Note: the PDK is modified. The flow below ran on ASAP7 with modified .lib files, in which the cells' delays, pin capacitances and power were randomly rescaled. The results are therefore not those of the original ASAP7. The other PDK files (.lef, .gds, wire RC) are unchanged.

==> src/rtl/relu_layer_sched.sv <==
// relu_layer_sched
// Sequences one fully connected layer pass over a shared 8-input adder tree.
// For each output channel 0..NUM_CH-1 the block requests one vector of eight
// signed products. It sums the vector in a two-stage pipeline, adds the
// channel bias from a programmable table, applies ReLU and hands the
// activation downstream.
//
// Ports:
//   clk, rst_n            clock (rising edge), asynchronous active-low reset
//   start                 one-cycle pulse, begins a layer pass (IDLE only)
//   busy                  high while the pass is running or draining
//   done                  one-cycle pulse after the last activation is taken
//   cfg_we/addr/bias      bias table write port (IDLE only)
//   in_valid/in_ready     product vector handshake
//   in_ch                 channel index of the vector requested next
//   din0..din7            signed products, DW bits each
//   out_valid/out_ready   activation handshake
//   out_ch, out_last      channel of dout, high on the final channel
//   dout                  ReLU activation, never negative
module relu_layer_sched #(
  parameter int NUM_CH = 8,
  parameter int DW     = 16,
  parameter int BW     = 8
) (
  input  logic          clk,
  input  logic          rst_n,
  input  logic          start,
  output logic          busy,
  output logic          done,
  input  logic          cfg_we,
  input  logic [2:0]    cfg_addr,
  input  logic [BW-1:0] cfg_bias,
  input  logic          in_valid,
  output logic          in_ready,
  output logic [2:0]    in_ch,
  input  logic [DW-1:0] din0,
  input  logic [DW-1:0] din1,
  input  logic [DW-1:0] din2,
  input  logic [DW-1:0] din3,
  input  logic [DW-1:0] din4,
  input  logic [DW-1:0] din5,
  input  logic [DW-1:0] din6,
  input  logic [DW-1:0] din7,
  output logic          out_valid,
  input  logic          out_ready,
  output logic [2:0]    out_ch,
  output logic [DW-1:0] dout,
  output logic          out_last
);

  typedef enum logic [1:0] {
    ST_IDLE  = 2'd0,
    ST_RUN   = 2'd1,
    ST_DRAIN = 2'd2
  } state_t;

  localparam logic [2:0] LAST_CH = 3'(NUM_CH - 1);

  // Power-on / reset contents of the bias table.
  function automatic logic [BW-1:0] default_bias(input logic [2:0] idx);
    logic [BW-1:0] b;
    case (idx)
      3'd0:    b = BW'(8'd23);
      3'd1:    b = BW'(8'd27);
      3'd2:    b = BW'(8'd10);
      3'd3:    b = BW'(8'd31);
      3'd4:    b = BW'(8'd20);
      3'd5:    b = BW'(8'd23);
      3'd6:    b = BW'(8'd35);
      3'd7:    b = BW'(8'd6);
      default: b = BW'(8'd0);
    endcase
    return b;
  endfunction

  // ReLU on a wrapped two's complement value.
  function automatic logic [DW-1:0] relu(input logic [DW-1:0] v);
    return v[DW-1] ? {DW{1'b0}} : v;
  endfunction

  state_t        state_r;
  logic [2:0]    ch_cnt_r;
  logic          busy_r;
  logic          done_r;
  logic [BW-1:0] bias_r [0:7];

  logic          v1_r;
  logic [DW-1:0] s0_r;
  logic [DW-1:0] s1_r;
  logic [2:0]    ch1_r;

  logic          out_valid_r;
  logic [DW-1:0] dout_r;
  logic [2:0]    out_ch_r;
  logic          out_last_r;

  logic          adv_s;
  logic          in_ready_s;
  logic          in_fire_s;
  logic          out_fire_s;
  logic [DW-1:0] s0_s;
  logic [DW-1:0] s1_s;
  logic [DW-1:0] bias_ext_s;
  logic [DW-1:0] sum_s;

  // Pipeline advance and handshake qualifiers; in_ready must react to a
  // downstream stall in the same cycle, so it is combinational through adv.
  always_comb begin
    adv_s      = !out_valid_r || out_ready;
    in_ready_s = (state_r == ST_RUN) && adv_s;
    in_fire_s  = in_valid && in_ready_s;
    out_fire_s = out_valid_r && out_ready;
  end

  // Adder tree halves and the stage-2 sum; all adds wrap modulo 2^DW.
  always_comb begin
    s0_s       = din0 + din1 + din2 + din3;
    s1_s       = din4 + din5 + din6 + din7;
    bias_ext_s = {{(DW-BW){bias_r[ch1_r][BW-1]}}, bias_r[ch1_r]};
    sum_s      = s0_r + s1_r + bias_ext_s;
  end

  // Pass sequencer: state, channel counter, busy and the done pulse.
  always_ff @(posedge clk or negedge rst_n) begin
    if (!rst_n) begin
      state_r  <= ST_IDLE;
      ch_cnt_r <= 3'd0;
      busy_r   <= 1'b0;
      done_r   <= 1'b0;
    end else begin
      done_r <= 1'b0;
      case (state_r)
        ST_IDLE: begin
          if (start) begin
            state_r  <= ST_RUN;
            ch_cnt_r <= 3'd0;
            busy_r   <= 1'b1;
          end
        end
        ST_RUN: begin
          if (in_fire_s) begin
            ch_cnt_r <= ch_cnt_r + 3'd1;
            if (ch_cnt_r == LAST_CH) begin
              state_r <= ST_DRAIN;
            end
          end
        end
        ST_DRAIN: begin
          // Only the final channel can still be in flight with out_last set.
          if (out_fire_s && out_last_r) begin
            state_r <= ST_IDLE;
            busy_r  <= 1'b0;
            done_r  <= 1'b1;
          end
        end
        default: begin
          state_r  <= ST_IDLE;
          ch_cnt_r <= 3'd0;
          busy_r   <= 1'b0;
        end
      endcase
    end
  end

  // Bias table; a write issued together with start still lands in IDLE,
  // well before any channel reaches stage 2.
  always_ff @(posedge clk or negedge rst_n) begin
    if (!rst_n) begin
      for (int i = 0; i < 8; i++) begin
        bias_r[i] <= default_bias(3'(i));
      end
    end else if (cfg_we && (state_r == ST_IDLE)) begin
      bias_r[cfg_addr] <= cfg_bias;
    end
  end

  // Stage 1: partial sums of the accepted vector; an empty slot is a bubble.
  always_ff @(posedge clk or negedge rst_n) begin
    if (!rst_n) begin
      v1_r  <= 1'b0;
      s0_r  <= {DW{1'b0}};
      s1_r  <= {DW{1'b0}};
      ch1_r <= 3'd0;
    end else if (adv_s) begin
      v1_r <= in_fire_s;
      if (in_fire_s) begin
        s0_r  <= s0_s;
        s1_r  <= s1_s;
        ch1_r <= ch_cnt_r;
      end
    end
  end

  // Stage 2: output register; data, channel and last flag move together
  // and hold while the consumer stalls.
  always_ff @(posedge clk or negedge rst_n) begin
    if (!rst_n) begin
      out_valid_r <= 1'b0;
      dout_r      <= {DW{1'b0}};
      out_ch_r    <= 3'd0;
      out_last_r  <= 1'b0;
    end else if (adv_s) begin
      out_valid_r <= v1_r;
      if (v1_r) begin
        dout_r     <= relu(sum_s);
        out_ch_r   <= ch1_r;
        out_last_r <= (ch1_r == LAST_CH);
      end else begin
        out_last_r <= 1'b0;
      end
    end
  end

  assign busy      = busy_r;
  assign done      = done_r;
  assign in_ready  = in_ready_s;
  assign in_ch     = ch_cnt_r;
  assign out_valid = out_valid_r;
  assign out_ch    = out_ch_r;
  assign dout      = dout_r;
  assign out_last  = out_last_r;

endmodule

==> config.mk <==
export PLATFORM = asap7
export DESIGN_NAME = relu_layer_sched
export DESIGN_NICKNAME = d
export VERILOG_FILES = /design/src/rtl/relu_layer_sched.sv
export SDC_FILE = /design/constraint.sdc
export NUM_CORES = 1
export LEC_CHECK = 0
export ABC_CLOCK_PERIOD_IN_PS = 650
export BC_NLDM_LIB_FILES = /design/modified/asap7sc7p5t_AO_RVT_FF_nldm_211120.lib /design/modified/asap7sc7p5t_INVBUF_RVT_FF_nldm_220122.lib /design/modified/asap7sc7p5t_OA_RVT_FF_nldm_211120.lib /design/modified/asap7sc7p5t_SIMPLE_RVT_FF_nldm_211120.lib /design/modified/asap7sc7p5t_SEQ_RVT_FF_nldm_220123.lib
export BUFFER_PORTS_ARGS = -buffer_cell BUFx2_ASAP7_75t_R
export CAP_MARGIN = 0
export CELL_PAD_IN_SITES_DETAIL_PLACEMENT = 0
export CELL_PAD_IN_SITES_GLOBAL_PLACEMENT = 2
export CORE_MARGIN = 0.5
export CORE_UTILIZATION = 39
export CORNER = BC
export CTS_CLUSTER_DIAMETER = 25
export DETAILED_ROUTE_END_ITERATION = 16
export PLACE_DENSITY = 0.84
export SETUP_SLACK_MARGIN = 2.0
export SYNTH_ARGS = -nofsm -noshare
export SYNTH_HDL_FRONTEND = slang
export SYNTH_SLANG_ARGS = --single-unit
==> constraint.sdc <==
# times in ps, capacitances in fF
create_clock -name clk -period 650 [get_ports clk]
set_input_delay 65 -clock clk [delete_from_list [all_inputs] [get_ports clk]]
set_output_delay 65 -clock clk [all_outputs]
set_load 10 [all_outputs]
==> asap7_excerpts/config.mk <==
# From asap7/config.mk (excerpt)
# The design's config.mk overrides what is set with ?=.
export DONT_USE_CELLS          = *x1p*_ASAP7* *xp*_ASAP7*
export DONT_USE_CELLS          += SDF* ICG*
export IO_PLACER_H             ?= M4
export IO_PLACER_V             ?= M5
export PLACE_DENSITY ?= 0.60
export MIN_ROUTING_LAYER       ?= M2
export MIN_CLK_ROUTING_LAYER   ?= M4
export MAX_ROUTING_LAYER       ?= M7
==> asap7_excerpts/tech.lef <==
# From asap7/lef/asap7_tech_1x_201209.lef (excerpt)
LAYER M2
  TYPE ROUTING ;
  DIRECTION HORIZONTAL ;
  WIDTH 0.018 ;
  PITCH 0.045 0.036 ;
END M2
LAYER M3
  TYPE ROUTING ;
  DIRECTION VERTICAL ;
  PITCH 0.036 ;
  WIDTH 0.018 ;
END M3
LAYER M4
  TYPE ROUTING ;
  DIRECTION HORIZONTAL ;
  PITCH 0.048 ;
  WIDTH 0.024 ;
END M4
LAYER M5
  TYPE ROUTING ;
  DIRECTION VERTICAL ;
  PITCH 0.048 ;
  WIDTH 0.024 ;
END M5
LAYER M6
  TYPE ROUTING ;
  DIRECTION HORIZONTAL ;
  PITCH 0.064 ;
  WIDTH 0.032 ;
END M6
LAYER M7
  TYPE ROUTING ;
  DIRECTION VERTICAL ;
  PITCH 0.064 ;
  WIDTH 0.032 ;
  TYPE ROUTING ;
  DIRECTION VERTICAL ;
END M7
# From asap7/lef/asap7sc7p5t_28_R_1x_220121a.lef (excerpt)
SITE asap7sc7p5t
  CLASS CORE ;
  SIZE 0.054 BY 0.270 ;
END asap7sc7p5t
==> asap7_excerpts/setRC.tcl <==
# From asap7/setRC.tcl (excerpt)
# Resistance in kohm and capacitance in fF, per um of wire. Final timing uses extracted values instead.
set_layer_rc -layer M2 -resistance 4.62311E-02 -capacitance 1.84542E-01
set_layer_rc -layer M3 -resistance 3.63251E-02 -capacitance 1.53955E-01
set_layer_rc -layer M4 -resistance 2.03083E-02 -capacitance 1.89434E-01
set_layer_rc -layer M5 -resistance 1.93005E-02 -capacitance 1.71593E-01
set_layer_rc -layer M6 -resistance 1.18619E-02 -capacitance 1.76146E-01
set_layer_rc -layer M7 -resistance 1.25311E-02 -capacitance 1.47030E-01
set_wire_rc -signal -resistance 3.23151E-02 -capacitance 1.73323E-01
set_wire_rc -clock -resistance 5.13971E-02 -capacitance 1.44549E-01
==> asap7_excerpts/modified/cells.lib <==
/* modified .lib: these are not the original PDK's values */
/* An excerpt, not the whole library; the values are the modified ones that the flow read. It holds,
   for a selection of cell families, the type with the most instances after synthesis (run 1). Some
   cells of the worst setup path after layout (run 1) are included. Delay tables are given for some
   arcs of that path, cut to the rows and columns near its slews and loads. Of an arc's conditions,
   only those that set its delay on the path are kept. Further tables are examples, with their first
   few index points only. All files have the units and conditions of the first. Other cells,
   attributes and tables are omitted. */
/* /design/modified/asap7sc7p5t_AO_RVT_FF_nldm_211120.lib (modified) */
library (asap7sc7p5t_AO_RVT_FF_nldm_211120) {
  delay_model : table_lookup;
  capacitive_load_unit (1,ff);
  leakage_power_unit : "1pW";
  time_unit : "1ps";
  voltage_unit : "1V";
  nom_voltage : 0.77;
  lu_table_template (delay_template_7x7_x1) {
    variable_1 : input_net_transition;
    variable_2 : total_output_net_capacitance;
  }
  power_lut_template (power_template_7x7_x1) {
    variable_1 : input_transition_time;
    variable_2 : total_output_net_capacitance;
  }
  cell (AO21x1_ASAP7_75t_R) {
    area : 0.08748;
    leakage_power () {
      value : 36.0866;
    }
    pin (Y) {
      direction : output;
      function : "(A1 * A2) + (B)";
      max_capacitance : 46.08;
      timing () {
        related_pin : "B";
        timing_sense : positive_unate;
        timing_type : combinational;
        when : "(!A1 * A2)";
        cell_fall (delay_template_7x7_x1) {
          index_1 ("10, 20");
          index_2 ("1.44, 2.88");
          values ( \
            "14.0798, 16.9913", \
            "15.7047, 18.6338" \
          );
        }
      }
      internal_power () {
        related_pin : "B";
        when : "(!A1 * !A2)";
        rise_power (power_template_7x7_x1) {
          index_1 ("5, 10");
          index_2 ("0.72, 1.44");
          values ( \
            "0.151967, 0.159116", \
            "0.14467, 0.150553" \
          );
        }
      }
    }
    pin (A1) {
      direction : input;
      capacitance : 0.837011;
      rise_capacitance : 0.837011;
      fall_capacitance : 0.825656;
    }
    pin (A2) {
      direction : input;
      capacitance : 0.856134;
      rise_capacitance : 0.856134;
      fall_capacitance : 0.855901;
    }
    pin (B) {
      direction : input;
      capacitance : 0.856525;
      rise_capacitance : 0.846204;
      fall_capacitance : 0.856525;
    }
  }
}
/* /design/modified/asap7sc7p5t_INVBUF_RVT_FF_nldm_220122.lib (modified) */
library (asap7sc7p5t_INVBUF_RVT_FF_nldm_211120) {
  lu_table_template (delay_template_7x7_x1) {
    variable_1 : input_net_transition;
    variable_2 : total_output_net_capacitance;
  }
  cell (BUFx2_ASAP7_75t_R) {
    area : 0.0729;
    leakage_power () {
      value : 53.0569;
    }
    pin (Y) {
      direction : output;
      function : "A";
      max_capacitance : 92.16;
    }
    pin (A) {
      direction : input;
      capacitance : 0.542419;
      rise_capacitance : 0.542419;
      fall_capacitance : 0.542104;
    }
  }
  cell (BUFx3_ASAP7_75t_R) {
    area : 0.08748;
    pin (Y) {
      direction : output;
      function : "A";
      max_capacitance : 92.16;
      timing () {
        related_pin : "A";
        timing_sense : positive_unate;
        timing_type : combinational;
        cell_fall (delay_template_7x7_x1) {
          index_1 ("10, 20, 40");
          index_2 ("11.52, 23.04, 46.08");
          values ( \
            "19.0153, 26.5599, 41.421", \
            "21.587, 29.1255, 43.9709", \
            "25.6766, 33.251, 48.1041" \
          );
        }
      }
    }
    pin (A) {
      direction : input;
      capacitance : 0.651902;
      rise_capacitance : 0.651764;
      fall_capacitance : 0.651902;
    }
  }
  cell (INVx1_ASAP7_75t_R) {
    area : 0.04374;
    leakage_power () {
      value : 16.6343;
    }
    pin (Y) {
      direction : output;
      function : "!A";
      max_capacitance : 46.08;
      timing () {
        related_pin : "A";
        timing_sense : negative_unate;
        timing_type : combinational;
        cell_rise (delay_template_7x7_x1) {
          index_1 ("5, 10");
          index_2 ("0.72, 1.44");
          values ( \
            "5.71435, 7.88715", \
            "7.34051, 9.73738" \
          );
        }
      }
    }
    pin (A) {
      direction : input;
      capacitance : 0.74525;
      rise_capacitance : 0.745209;
      fall_capacitance : 0.74525;
    }
  }
}
/* /design/modified/asap7sc7p5t_OA_RVT_FF_nldm_211120.lib (modified) */
library (asap7sc7p5t_OA_RVT_FF_nldm_211120) {
  lu_table_template (delay_template_7x7_x1) {
    variable_1 : input_net_transition;
    variable_2 : total_output_net_capacitance;
  }
  cell (OA211x2_ASAP7_75t_R) {
    area : 0.11664;
    pin (Y) {
      direction : output;
      function : "(A1 * B * C) + (A2 * B * C)";
      max_capacitance : 92.16;
      timing () {
        related_pin : "B";
        timing_sense : positive_unate;
        timing_type : combinational;
        when : "(A1 * A2 * C)";
        cell_fall (delay_template_7x7_x1) {
          index_1 ("5, 10, 20");
          index_2 ("1.44, 2.88, 5.76");
          values ( \
            "26.8494, 29.8723, 34.674", \
            "28.5122, 31.5316, 36.3444", \
            "31.7963, 34.82, 39.6347" \
          );
        }
      }
    }
    pin (A1) {
      direction : input;
      capacitance : 0.627753;
      rise_capacitance : 0.622501;
      fall_capacitance : 0.627753;
    }
    pin (A2) {
      direction : input;
      capacitance : 0.661686;
      rise_capacitance : 0.661278;
      fall_capacitance : 0.661686;
    }
    pin (B) {
      direction : input;
      capacitance : 0.50694;
      rise_capacitance : 0.50694;
      fall_capacitance : 0.499138;
    }
    pin (C) {
      direction : input;
      capacitance : 0.518823;
      rise_capacitance : 0.518823;
      fall_capacitance : 0.509405;
    }
  }
  cell (OA21x2_ASAP7_75t_R) {
    area : 0.10206;
    leakage_power () {
      value : 82.8751;
    }
    pin (Y) {
      direction : output;
      function : "(A1 * B) + (A2 * B)";
      max_capacitance : 92.16;
    }
    pin (A1) {
      direction : input;
      capacitance : 0.717294;
      rise_capacitance : 0.707739;
      fall_capacitance : 0.717294;
    }
    pin (A2) {
      direction : input;
      capacitance : 0.752248;
      rise_capacitance : 0.752248;
      fall_capacitance : 0.752168;
    }
    pin (B) {
      direction : input;
      capacitance : 0.738132;
      rise_capacitance : 0.738132;
      fall_capacitance : 0.729932;
    }
  }
}
/* /design/modified/asap7sc7p5t_SIMPLE_RVT_FF_nldm_211120.lib (modified) */
library (asap7sc7p5t_SIMPLE_RVT_FF_nldm_250407) {
  lu_table_template (delay_template_7x7) {
    variable_1 : input_net_transition;
    variable_2 : total_output_net_capacitance;
  }
  power_lut_template (power_template_7x7) {
    variable_1 : input_transition_time;
    variable_2 : total_output_net_capacitance;
  }
  cell (AND3x1_ASAP7_75t_R) {
    area : 0.08748;
    cell_leakage_power : 38.0446;
    leakage_power () {
      value : 38.0446;
    }
    pin (Y) {
      direction : output;
      function : "(A * B * C)";
      max_capacitance : 46.08;
      timing () {
        related_pin : "A";
        timing_sense : positive_unate;
        timing_type : combinational;
        cell_rise (delay_template_7x7) {
          index_1 ("5, 10, 20");
          index_2 ("0.72, 1.44");
          values ( \
            "16.0344, 18.6404", \
            "17.3127, 19.9042", \
            "19.8466, 22.4517" \
          );
        }
      }
    }
    pin (A) {
      direction : input;
      capacitance : 0.633722;
      rise_capacitance : 0.632849;
      fall_capacitance : 0.633722;
    }
    pin (B) {
      direction : input;
      capacitance : 0.594074;
      rise_capacitance : 0.594074;
      fall_capacitance : 0.583238;
    }
    pin (C) {
      direction : input;
      capacitance : 0.626054;
      rise_capacitance : 0.626054;
      fall_capacitance : 0.614474;
    }
  }
  cell (FAx1_ASAP7_75t_R) {
    area : 0.20412;
    cell_leakage_power : 123.615;
    leakage_power () {
      value : 123.615;
    }
    pin (CON) {
      direction : output;
      function : "(!A * !B) + (!A * !CI) + (!B * !CI)";
      max_capacitance : 46.08;
      internal_power () {
        related_pin : "CI";
        rise_power (power_template_7x7) {
          index_1 ("5, 10");
          index_2 ("0.72, 1.44, 2.88");
          values ( \
            "0.546882, 0.550649, 0.553423", \
            "0.538834, 0.54474, 0.549842" \
          );
        }
      }
    }
    pin (SN) {
      direction : output;
      function : "(A * B * !CI) + (A * !B * CI) + (!A * B * CI) + (!A * !B * !CI)";
      max_capacitance : 46.08;
      timing () {
        related_pin : "CI";
        timing_sense : positive_unate;
        timing_type : combinational;
        when : "(!A * B)";
        cell_fall (delay_template_7x7) {
          index_1 ("10, 20");
          index_2 ("5.76, 11.52, 23.04");
          values ( \
            "119.709, 213.789, 401.65", \
            "123.826, 217.936, 405.785" \
          );
        }
      }
    }
    pin (A) {
      direction : input;
      capacitance : 2.45194;
      rise_capacitance : 2.45194;
      fall_capacitance : 2.44968;
    }
    pin (B) {
      direction : input;
      capacitance : 2.69038;
      rise_capacitance : 2.68645;
      fall_capacitance : 2.69038;
    }
    pin (CI) {
      direction : input;
      capacitance : 1.98155;
      rise_capacitance : 1.97885;
      fall_capacitance : 1.98155;
    }
  }
  cell (NAND2x1_ASAP7_75t_R) {
    area : 0.08748;
    cell_leakage_power : 44.5439;
    leakage_power () {
      value : 44.5439;
    }
    pin (Y) {
      direction : output;
      function : "(!A) + (!B)";
      max_capacitance : 46.08;
      timing () {
        related_pin : "B";
        timing_sense : negative_unate;
        timing_type : combinational;
        cell_fall (delay_template_7x7) {
          index_1 ("5, 10, 20, 40, 80");
          index_2 ("0.72, 1.44");
          values ( \
            "5.99395, 7.79938", \
            "7.33323, 9.49528", \
            "8.88123, 11.7512", \
            "10.6363, 14.4879", \
            "12.381, 17.3569" \
          );
        }
      }
    }
    pin (A) {
      direction : input;
      capacitance : 1.23004;
      rise_capacitance : 1.23004;
      fall_capacitance : 1.19165;
    }
    pin (B) {
      direction : input;
      capacitance : 1.23183;
      rise_capacitance : 1.22999;
      fall_capacitance : 1.23183;
    }
  }
  cell (NOR2x1_ASAP7_75t_R) {
    area : 0.08748;
    cell_leakage_power : 33.4872;
    leakage_power () {
      value : 33.4872;
    }
    pin (Y) {
      direction : output;
      function : "(!A * !B)";
      max_capacitance : 46.08;
      timing () {
        related_pin : "A";
        timing_sense : negative_unate;
        timing_type : combinational;
        cell_rise (delay_template_7x7) {
          index_1 ("5, 10");
          index_2 ("0.72, 1.44");
          values ( \
            "5.83477, 7.45926", \
            "6.88282, 8.55916" \
          );
        }
      }
    }
    pin (A) {
      direction : input;
      capacitance : 1.31822;
      rise_capacitance : 1.27383;
      fall_capacitance : 1.31822;
    }
    pin (B) {
      direction : input;
      capacitance : 1.33607;
      rise_capacitance : 1.33607;
      fall_capacitance : 1.3337;
    }
  }
  cell (OR3x1_ASAP7_75t_R) {
    area : 0.08748;
    cell_leakage_power : 60.4296;
    leakage_power () {
      value : 60.4296;
    }
    pin (Y) {
      direction : output;
      function : "(A) + (B) + (C)";
      max_capacitance : 46.08;
      timing () {
        related_pin : "C";
        timing_sense : positive_unate;
        timing_type : combinational;
        cell_fall (delay_template_7x7) {
          index_1 ("10, 20");
          index_2 ("0.72, 1.44");
          values ( \
            "30.1234, 33.87", \
            "32.6094, 36.3387" \
          );
        }
      }
    }
    pin (A) {
      direction : input;
      capacitance : 0.738675;
      rise_capacitance : 0.738675;
      fall_capacitance : 0.737288;
    }
    pin (B) {
      direction : input;
      capacitance : 0.692901;
      rise_capacitance : 0.67965;
      fall_capacitance : 0.692901;
    }
    pin (C) {
      direction : input;
      capacitance : 0.730283;
      rise_capacitance : 0.715474;
      fall_capacitance : 0.730283;
    }
  }
  cell (TIEHIx1_ASAP7_75t_R) {
    area : 0.04374;
    cell_leakage_power : 0.518908;
    leakage_power () {
      value : 0.518908;
    }
    pin (H) {
      direction : output;
      function : "1";
    }
  }
  cell (XNOR2x2_ASAP7_75t_R) {
    area : 0.16038;
    cell_leakage_power : 71.0079;
    leakage_power () {
      value : 71.0079;
    }
    pin (Y) {
      direction : output;
      function : "(A * B) + (!A * !B)";
      max_capacitance : 92.16;
      timing () {
        related_pin : "A";
        timing_sense : non_unate;
        timing_type : combinational;
        cell_rise (delay_template_7x7) {
          index_1 ("10, 20, 40");
          index_2 ("1.44, 2.88");
          values ( \
            "16.6369, 18.3643", \
            "18.1738, 19.8989", \
            "20.3856, 22.1105" \
          );
        }
      }
    }
    pin (A) {
      direction : input;
      capacitance : 1.08224;
      rise_capacitance : 1.07583;
      fall_capacitance : 1.08224;
    }
    pin (B) {
      direction : input;
      capacitance : 1.01434;
      rise_capacitance : 1.01434;
      fall_capacitance : 0.918217;
    }
  }
}
/* /design/modified/asap7sc7p5t_SEQ_RVT_FF_nldm_220123.lib (modified) */
library (asap7sc7p5t_SEQ_RVT_FF_nldm_220123) {
  lu_table_template (delay_template_7x7) {
    variable_1 : input_net_transition;
    variable_2 : total_output_net_capacitance;
  }
  power_lut_template (passive_power_template_7x1) {
    variable_1 : input_transition_time;
  }
  cell (DFFASRHQNx1_ASAP7_75t_R) {
    area : 0.37908;
    leakage_power () {
      value : 139.19;
    }
    pin (QN) {
      direction : output;
      function : "IQN";
      max_capacitance : 46.08;
      timing () {
        related_pin : "CLK";
        timing_sense : non_unate;
        timing_type : rising_edge;
        cell_rise (delay_template_7x7) {
          index_1 ("5, 10, 20");
          index_2 ("1.44, 2.88, 5.76");
          values ( \
            "31.1664, 35.6552, 43.1072", \
            "32.3408, 36.8317, 44.2822", \
            "34.4261, 38.9166, 46.3695" \
          );
        }
      }
    }
    pin (CLK) {
      direction : input;
      capacitance : 0.508184;
      rise_capacitance : 0.508184;
      fall_capacitance : 0.507988;
      internal_power () {
        when : "(!D * !RESETN * !SETN * !QN)";
        rise_power (passive_power_template_7x1) {
          index_1 ("5, 10");
          values ( \
            "0.3345, 0.32966" \
          );
        }
      }
    }
    pin (D) {
      direction : input;
      capacitance : 0.629663;
      rise_capacitance : 0.629663;
      fall_capacitance : 0.626716;
    }
    pin (RESETN) {
      direction : input;
      capacitance : 0.810938;
      rise_capacitance : 0.810938;
      fall_capacitance : 0.808306;
    }
    pin (SETN) {
      direction : input;
      capacitance : 1.1761;
      rise_capacitance : 1.17373;
      fall_capacitance : 1.1761;
    }
    ff (IQN,IQNN) {
      clear : "!SETN";
      clocked_on : "CLK";
      next_state : "!D";
      preset : "!RESETN";
    }
  }
}
The following results are with the modified .lib, not the original.
# Cells and area after synthesis (run 1), for the excerpt's cell types
[synth_cells_by_type]
columns = ["lib_cell", "n", "area_um2"]
rows = [
  ["INVx1", 174, 7.611],
  ["DFFASRHQNx1", 127, 48.143],
  ["AO21x1", 105, 9.185],
  ["FAx1", 75, 15.309],
  ["BUFx2", 66, 4.811],
  ["OA21x2", 65, 6.634],
  ["NOR2x1", 64, 5.599],
  ["NAND2x1", 61, 5.336],
  ["XNOR2x2", 54, 8.661],
  ["OA211x2", 38, 4.432],
  ["OR3x1", 33, 2.887],
  ["AND3x1", 29, 2.537],
  ["BUFx3", 1, 0.087],
  ["TIEHIx1", 1, 0.044],
  ["types not in the excerpt (26)", 186, 23.765],
  ["total", 1079, 145.042],
]

# Cell delays on the worst setup path of the routed design (run 1)
# Extracted parasitics: loads include the wires, and delays are computed at the effective capacitance, not at the whole load.
[layout_path_start]
path_type = "register -> register"
launch_clk_at_ps = 49.3
[layout_path_arcs]
columns = ["lib_cell", "arc", "edge_in_out", "wire_delay_in_ps", "input_transition_ps", "load_cap_fF", "cell_delay_ps", "t_out_ps"]
rows = [
  ["DFFASRHQNx1", "CLK to QN", "rise to rise", 0.0, 8.8, 2.11, 34.1, 83.4],
  ["BUFx3", "A to Y", "rise to rise", 0.1, 17.7, 25.02, 29.0, 112.5],
  ["NAND2x1", "B to Y", "rise to fall", 4.7, 49.1, 0.61, 10.4, 127.6],
  ["OA211x2", "B to Y", "fall to fall", 0.0, 14.8, 0.82, 28.8, 156.4],
  ["OR3x1", "C to Y", "fall to fall", 0.1, 10.1, 0.80, 30.6, 187.0],
  ["OA21x2", "B to Y", "fall to fall", 0.1, 14.9, 3.26, 18.8, 205.9],
  ["FAx1", "CI to SN", "fall to fall", 1.1, 14.4, 7.10, 142.2, 349.2],
  ["OA211x2", "C to Y", "fall to fall", 0.5, 186.2, 0.98, 75.3, 425.1],
  ["AO21x1", "B to Y", "fall to fall", 0.1, 15.8, 1.95, 16.0, 441.1],
  ["OA31x2", "A2 to Y", "fall to fall", 0.2, 12.1, 2.50, 21.3, 462.6],
  ["MAJx2", "C to Y", "fall to fall", 0.2, 13.3, 1.36, 28.3, 491.1],
  ["MAJx2", "C to Y", "fall to fall", 0.1, 16.0, 3.05, 33.0, 524.2],
  ["OA211x2", "A1 to Y", "fall to fall", 0.2, 19.2, 1.17, 26.1, 550.5],
  ["XNOR2x2", "A to Y", "fall to rise", 0.1, 10.9, 1.96, 17.3, 567.9],
  ["NAND2x1", "B to Y", "rise to fall", 0.1, 8.0, 0.66, 6.6, 574.7],
  ["BUFx3", "A to Y", "fall to fall", 0.0, 25.5, 20.16, 26.6, 601.3],
  ["OAI22x1", "B1 to Y", "fall to rise", 3.8, 35.0, 0.73, 15.3, 620.4],
]
[layout_capture]
arrival_ps = 620.5
required_ps = 684.3
slack_ps = 63.8

The following results are with the modified .lib, not the original.
==> flow_metrics.tcl, run 1 <==
set metrics [dict create \
    status "finished clean" \
    final_cell_mix "174 x INVx1, 171 x BUFx2, 127 x DFFASRHQNx1, 127 x TIEHIx1, 105 x AO21x1" \
    timing_worst_setup_path_type "reg2reg" \
    clk_latency_ps 51 \
    switchingPower_mw 1.524 \
    finalCritPeriodShare_pct 90.19 \
    wl_per_cell_um 1.885 \
    die_w_um 20.28 \
    grt_max_degree 128 \
    firstDrtPassIters 4 \
    portBuffers 170 \
    htreeDepth 4 \
    p_int_mw 2.122 \
    min_path_type "in2async" \
    vdd_drop_max_mv 9.623 \
    power_frac_comb_pct 72.1 \
    ctsHoldBuffers 0 \
    multi_input_area_sq_um 84.24 \
    power_density_nw_per_um2 21600 \
    ys_ff_latch 127 \
    dp_slack_ps 35.42 \
    drtIter0Drc 240 \
    critPathCaptureType "register" \
    diodes 0 \
    fin_crit_ps 586.2 \
    seqPwrFrac_pct 17.5 \
    synth_area_sq_um 145.0 \
    area.sequential_sq_um 48.14 \
    maxCapViolCount 0 \
    vias 9995 \
    postRouteAntennaNets 0 \
    area.growth.synth_to_final_pct 16.38 \
    drc 0 \
    wirelength_um 2810 \
    cts_tree "built" \
    worstSetupStartpointType "register" \
    clk_pin_slew_worst_paths_ps 11 \
    root_buffer "BUFx4" \
    die_height_um 20.28 \
    die-area_sq_um 411.4 \
    syn_avg_cell_area_sq_um 0.1344 \
    cts.sinks 127 \
    ys_seq_area_share_pct 33.19 \
    swShare_pct 41.79 \
    arrival_ps 621 \
    wl_m3_um 1259 \
    p_total_mw 3.646 \
    worst_slack_ps 63.78 \
    nFillCells 2009 \
    synthCells 1079 \
    start_util_pct 39.36 \
    core_area_sq_um 368.5 \
    rows 71 \
    postLayoutCellArea_sq_um 168.8 \
    nNetsFinal 1557 \
    synth_cell_type_count 40 \
    worst_pin_slew_ps 218.7 \
    crit_fanout 25 \
    pwr-share-clk_pct 10.4 \
    finalSetupViolations 0 \
    cts_resized 0 \
    placed_area_sq_um 163.1 \
    p_leak_nw 61.64 \
    setup_tns_ps 0 \
    ys_warn_count 1 \
    grt_pass1_wl_um 4566 \
    max_freq_mhz 1706 \
    cp_data_required_time_ps 684 \
    slew_headroom_pct 31.66 \
    grt_pass1_vias 9202 \
    m4_length_um 224 \
    grt_util_all_layers_pct 8.573 \
    wirelength_m2_um 1253 \
    dpl.hpwl_um 2169 \
    cts_setup_buffers 0 \
    hold_viol_final 0 \
    rsz0062_at_grt "no" \
    ctsLongestPathBuffers 2 \
    grt.overflow.total 0 \
    drt-vias-per-instance 6.704 \
    final-max-slew-violation-count 0 \
    timing.reg2reg.setup_slack_ps 64 \
    finalClockSkew_ps 5.108 \
    fin_util_pct 45.80 \
    routabilityCongestion 0.5467 \
    cts_buffers 17 \
    drive_above_1_share_pct 35.80 \
    final_common_cell "INVx1" \
    io_pins 172 \
]
-- cell families after synthesis --
| family | share of synthesized area (%) |
|---|---|
| xor+xnor | 9.178 |
| buf+inv | 8.665 |
| compound gates | 20.21 |
| other cells | 0.06031 |
| fa+ha+maj | 13.18 |
| simple gates | 15.52 |
| flops | 33.19 |
-- flip-flops by register name (all words and copies together), names as in the netlist --
name       cells
bias_r        64
busy           1
out_ch         3
state_r        2
ch1_r          3
s1_r          16
dout          15
done           1
in_ch          3
v1_r           1
out_valid      1
out_last       1
s0_r          16
-- power by group through the flow --
| stage | logic, mW | clock network (mW) | registers (mW) |
|---|---|---|---|
| 2_1_floorplan | 2.44 | 0 | 0.623 |
| 3_3_place_gp | 2.63 | 0 | 0.644 |
| 3_5_place_dp | 2.64 | 0 | 0.643 |
| 4_1_cts | 2.64 | 0.381 | 0.639 |
| 5_1_grt | 2.74 | 0.391 | 0.646 |
| 6_report | 2.63 | 0.379 | 0.637 |
-- area by class of cell --
class                   instances  share of cell area (%)
clock buffers                  21                   2.626
clock inverters                10                  0.4924
inverters                     175                   4.543
multi-input cells             708                   49.91
flip-flops and latches        127                   28.52
well taps                     142                   2.453
tie cells                     128                   3.317
repair buffers                180                   8.137
-- stage by stage --
step                hold slack (ps)  cells
CTS                           32.32   1490
detailed placement            32.20   1459
floorplan                     30.94   1205
global route                  20.23   1491
finish                        21.73   1491
global placement              32.08   1459
-- synth_stat cells --
cell type	instances	share of area, %
INVx1	174	5.2
DFFASRHQNx1	127	33
AO21x1	105	6.3
FAx1	75	11
BUFx2	66	3.3
OA21x2	65	4.6
NOR2x1	64	3.9
NAND2x1	61	3.7
XNOR2x2	54	6.0
OA211x2	38	3.1
OR3x1	33	2.0
AND3x1	29	1.7
MAJx2	29	2.6
XOR2x2	29	3.2
OR2x2	28	1.7
AND2x2	19	1.1
OAI21x1	17	1.4
OAI22x1	16	1.6
AO22x1	5	0.45
AOI21x1	5	0.40
NAND3x1	5	0.55
AO221x1	4	0.40
OR4x1	4	0.28
AND4x1	3	0.21
AO32x1	3	0.24
AOI22x1	3	0.30
AOI221x1	2	0.28
OA221x2	2	0.32
OA31x2	2	0.30
OR5x1	2	0.16
AO211x2	1	0.16
AO31x2	1	0.16
AOI211x1	1	0.12
BUFx3	1	0.060
INVx2	1	0.040
OA222x2	1	0.12
OR2x6	1	0.12
OR4x2	1	0.080
TIEHIx1	1	0.030
TIELOx1	1	0.030
-- critical path, cell delays in order (launching register included) --
cell         delay (ps)
DFFASRHQNx1          34
BUFx3                29
NAND2x1              10
OA211x2              29
OR3x1                31
OA21x2               19
FAx1                142
OA211x2              75
AO21x1               16
OA31x2               21
MAJx2                28
MAJx2                33
OA211x2              26
XNOR2x2              17
NAND2x1               7
BUFx3                27
OAI22x1              15
-- layer usage --
| metal | up-vias | track usage [%] | part of all wire (%) |
|---|---|---|---|
| M1 | 3724 | - | - |
| M2 | 5656 | 23.13 | 45 |
| M3 | 510 | 15.36 | 45 |
| M4 | 101 | 2.204 | 8.0 |
| M5 | 2 | 1.716 | 2.5 |
| M6 | 2 | 0 | 0 |
| M7 | - | 0 | 0 |
-- final timing paths --
path	end	start	depth (start not counted)
max	dout[6]$_DFFE_PN0P_	ch1_r[1]$_DFFE_PN0P_	16
min reg2reg	dout[11]$_DFFE_PN0P_	dout[11]$_DFFE_PN0P_	1
max reg2reg	dout[6]$_DFFE_PN0P_	ch1_r[1]$_DFFE_PN0P_	16
min in group clk	dout[11]$_DFFE_PN0P_	dout[11]$_DFFE_PN0P_	1
min	done$_DFF_PN0_	rst_n	2
max in group asynchronous	bias_r[2]$_DFFE_PN1P_	rst_n	3
(Power assumes the default switching activity.)
==> run 2: changes to the inputs <==
--- a/config.mk
+++ b/config.mk
@@ -11,7 +11,6 @@
 export CAP_MARGIN = 0
 export CELL_PAD_IN_SITES_DETAIL_PLACEMENT = 0
 export CELL_PAD_IN_SITES_GLOBAL_PLACEMENT = 2
-export CORE_MARGIN = 0.5
 export CORE_UTILIZATION = 39
 export CORNER = BC
 export CTS_CLUSTER_DIAMETER = 25
The following results are with the modified .lib, not the original.
==> run 2 against run 1 <==
  * Clock power grew 2%
  * Largest cell class unchanged
  * Non-clock buffer count stayed put
  * Critical path type unchanged
  * Worst setup slack got worse by 0.45 ps
  * Cell count hardly changed
  * Largest power group unchanged
  * Register-to-register slack is essentially flat
  * Wire length is 3.7% higher
==> flow_metrics.tcl, run 2 (synthesis results as in run 1) <==
set metrics [dict create \
    status "finished clean" \
    io_pins 172 \
    timing_worst_setup_path_type "reg2reg" \
    grt_pass1_wl_um 4662 \
    grt_util_all_layers_pct 7.935 \
    area.sequential_sq_um 48.14 \
    start_util_pct 39.36 \
    die-area_sq_um 453.0 \
    area.growth.synth_to_final_pct 16.38 \
    slowest_delay_ps 140 \
    cts_buffers 17 \
    critPathCaptureType "register" \
    cts_setup_buffers 0 \
    wl_per_cell_um 1.952 \
    vdd_drop_max_mv 8.658 \
    final_cell_mix "174 x INVx1, 170 x BUFx2, 127 x DFFASRHQNx1, 127 x TIEHIx1, 105 x AO21x1" \
    worstRegToRegCells 16 \
    routabilityCongestion 0.5683 \
    max_freq_mhz 1705 \
    crit_path_start "ch1_r[1]$_DFFE_PN0P_" \
    final-max-slew-violation-count 0 \
    timing.reg2reg.setup_slack_ps 63 \
    grt_max_degree 128 \
    rows 71 \
    placed_cells 1460 \
    die_height_um 21.28 \
    stdcell_count 1492 \
    multi_input_area_sq_um 84.24 \
    endpoint "dout[4]$_DFFE_PN0P_" \
    r2r-start "ch1_r[1]$_DFFE_PN0P_" \
    drive_above_1_share_pct 35.85 \
    firstDrtPassIters 3 \
    largest_reg_flops 64 \
    regMostFlops "bias_r" \
    nNetsFinal 1557 \
    cts_resized 0 \
    hold_viol_final 0 \
    fin_crit_ps 586.7 \
    wirelength_um 2913 \
    root_buffer "BUFx4" \
    top_regs "bias_r x64, s0_r x16, s1_r x16" \
    diodes 0 \
    maxCapViolCount 0 \
    cp_data_required_time_ps 686 \
    core_area_sq_um 368.5 \
    worst_pin_slew_ps 280.1 \
    nFillCells 1994 \
    path_cells "BUFx6f -> NAND2x1 -> OA211x2 -> OR3x1 -> OA21x2 -> FAx1 -> OA211x2 -> AO21x1 -> OA31x2 -> MAJx2 -> MAJx2 -> OA211x2 -> XNOR2x2 -> NAND2x1 -> BUFx3 -> OAI22x1" \
    grt.overflow.total 0 \
    drtIter0Drc 243 \
    crit_fanout 32 \
    cts_tree "built" \
    finalSetupViolations 0 \
    timing.rr.end "dout[4]$_DFFE_PN0P_" \
    slowest_stage "FAx1" \
    clk_latency_ps 51 \
    drc 0 \
    final_common_cell "INVx1" \
    worstSetupStartpointType "register" \
    htreeDepth 4 \
    drt-vias-per-instance 6.684 \
    portBuffers 170 \
    die_w_um 21.28 \
    setup_tns_ps 0 \
    postRouteAntennaNets 0 \
    rsz0062_at_grt "no" \
    postLayoutCellArea_sq_um 168.8 \
    power_density_nw_per_um2 21660 \
    grt_pass1_vias 9301 \
    placed_area_sq_um 163.2 \
    arrival_ps 622 \
    finalHoldWorstSlack_ps 25.66 \
    cpMostUsedCell "OA211x2" \
    cts.sinks 127 \
    dpl.hpwl_um 2302 \
    ctsLongestPathBuffers 2 \
    clk_pin_slew_worst_paths_ps 10 \
    vias 9973 \
    slew_headroom_pct 12.46 \
    p_leak_nw 61.48 \
    finalCritPeriodShare_pct 90.26 \
    ctsHoldBuffers 0 \
    min_path_type "in2async" \
    finalClockSkew_ps 4.126 \
    p_total_mw 3.656 \
]
==> run 2: cell types whose count changed in the layout (fill, tap and decap cells not counted), sizes merged <==
cell,change
BUF,-1
CKINVDC,+1
INV,+1
==> run 2: critical path: cells and delay by family (launching register included) <==
kind / cells / cell delay [ps]
adders and majority gates: 3 / 201
buffers and inverters: 2 / 50
xor gates and xnor gates: 1 / 17
DFF: 1 / 46
and+or+nand+nor: 3 / 47
AOI/OAI and AO/OA: 7 / 199
==> run 2: how the worst min path moves through the flow <==
stage | cells after the start | startpoint | endpoint | slack [ps]
6_report | 2 | rst_n | done$_DFF_PN0_ | 26
5_1_grt | 2 | rst_n | done$_DFF_PN0_ | 26
4_1_cts | 2 | cfg_bias[0] | bias_r[0]$_DFFE_PN0P_ | 32
3_5_place_dp | 1 | dout[8]$_DFFE_PN0P_ | dout[8]$_DFFE_PN0P_ | 32
3_3_place_gp | 1 | dout[3]$_DFFE_PN0P_ | dout[3]$_DFFE_PN0P_ | 32
2_1_floorplan | 1 | dout[5]$_DFFE_PN0P_ | dout[5]$_DFFE_PN0P_ | 31
==> run 2: final cells by class <==
type / count / area share [%]
Inverter: 175 / 4.543
Clock buffer: 20 / 2.582
Sequential cell: 127 / 28.52
Tap cell: 142 / 2.453
Tie cell: 128 / 3.317
Multi-Input combinational cell: 708 / 49.91
Timing Repair Buffer: 180 / 7.929
Clock inverter: 12 / 0.7514
==> run 2: layer usage <==
metal / global-route usage, % / up-vias / wire, um
M1: - / 3727 / -
M2: 20.31 / 5680 / 1281
M3: 14.32 / 470 / 1296
M4: 2.635 / 96 / 253
M5: 1.915 / 0 / 82
M6: 0 / 0 / 0
M7: 0 / - / 0
==> run 2: through the flow <==
| stage | setup slack [ps] | utilization, % |
|---|---|---|
| 3_3_place_gp | 39.39 | 44.28 |
| 3_5_place_dp | 41.77 | 44.28 |
| 5_1_grt | 42.23 | 45.81 |
| 6_report | 63.33 | 45.81 |
| 4_1_cts | 62.10 | 45.81 |
| 2_1_floorplan | 77.47 | - |
==> run 2: report_power, final <==
part | switching, mW | internal [mW]
clock | 0.140 | 0.246
sequential | 0.126 | 0.516
combinational | 1.27 | 1.36
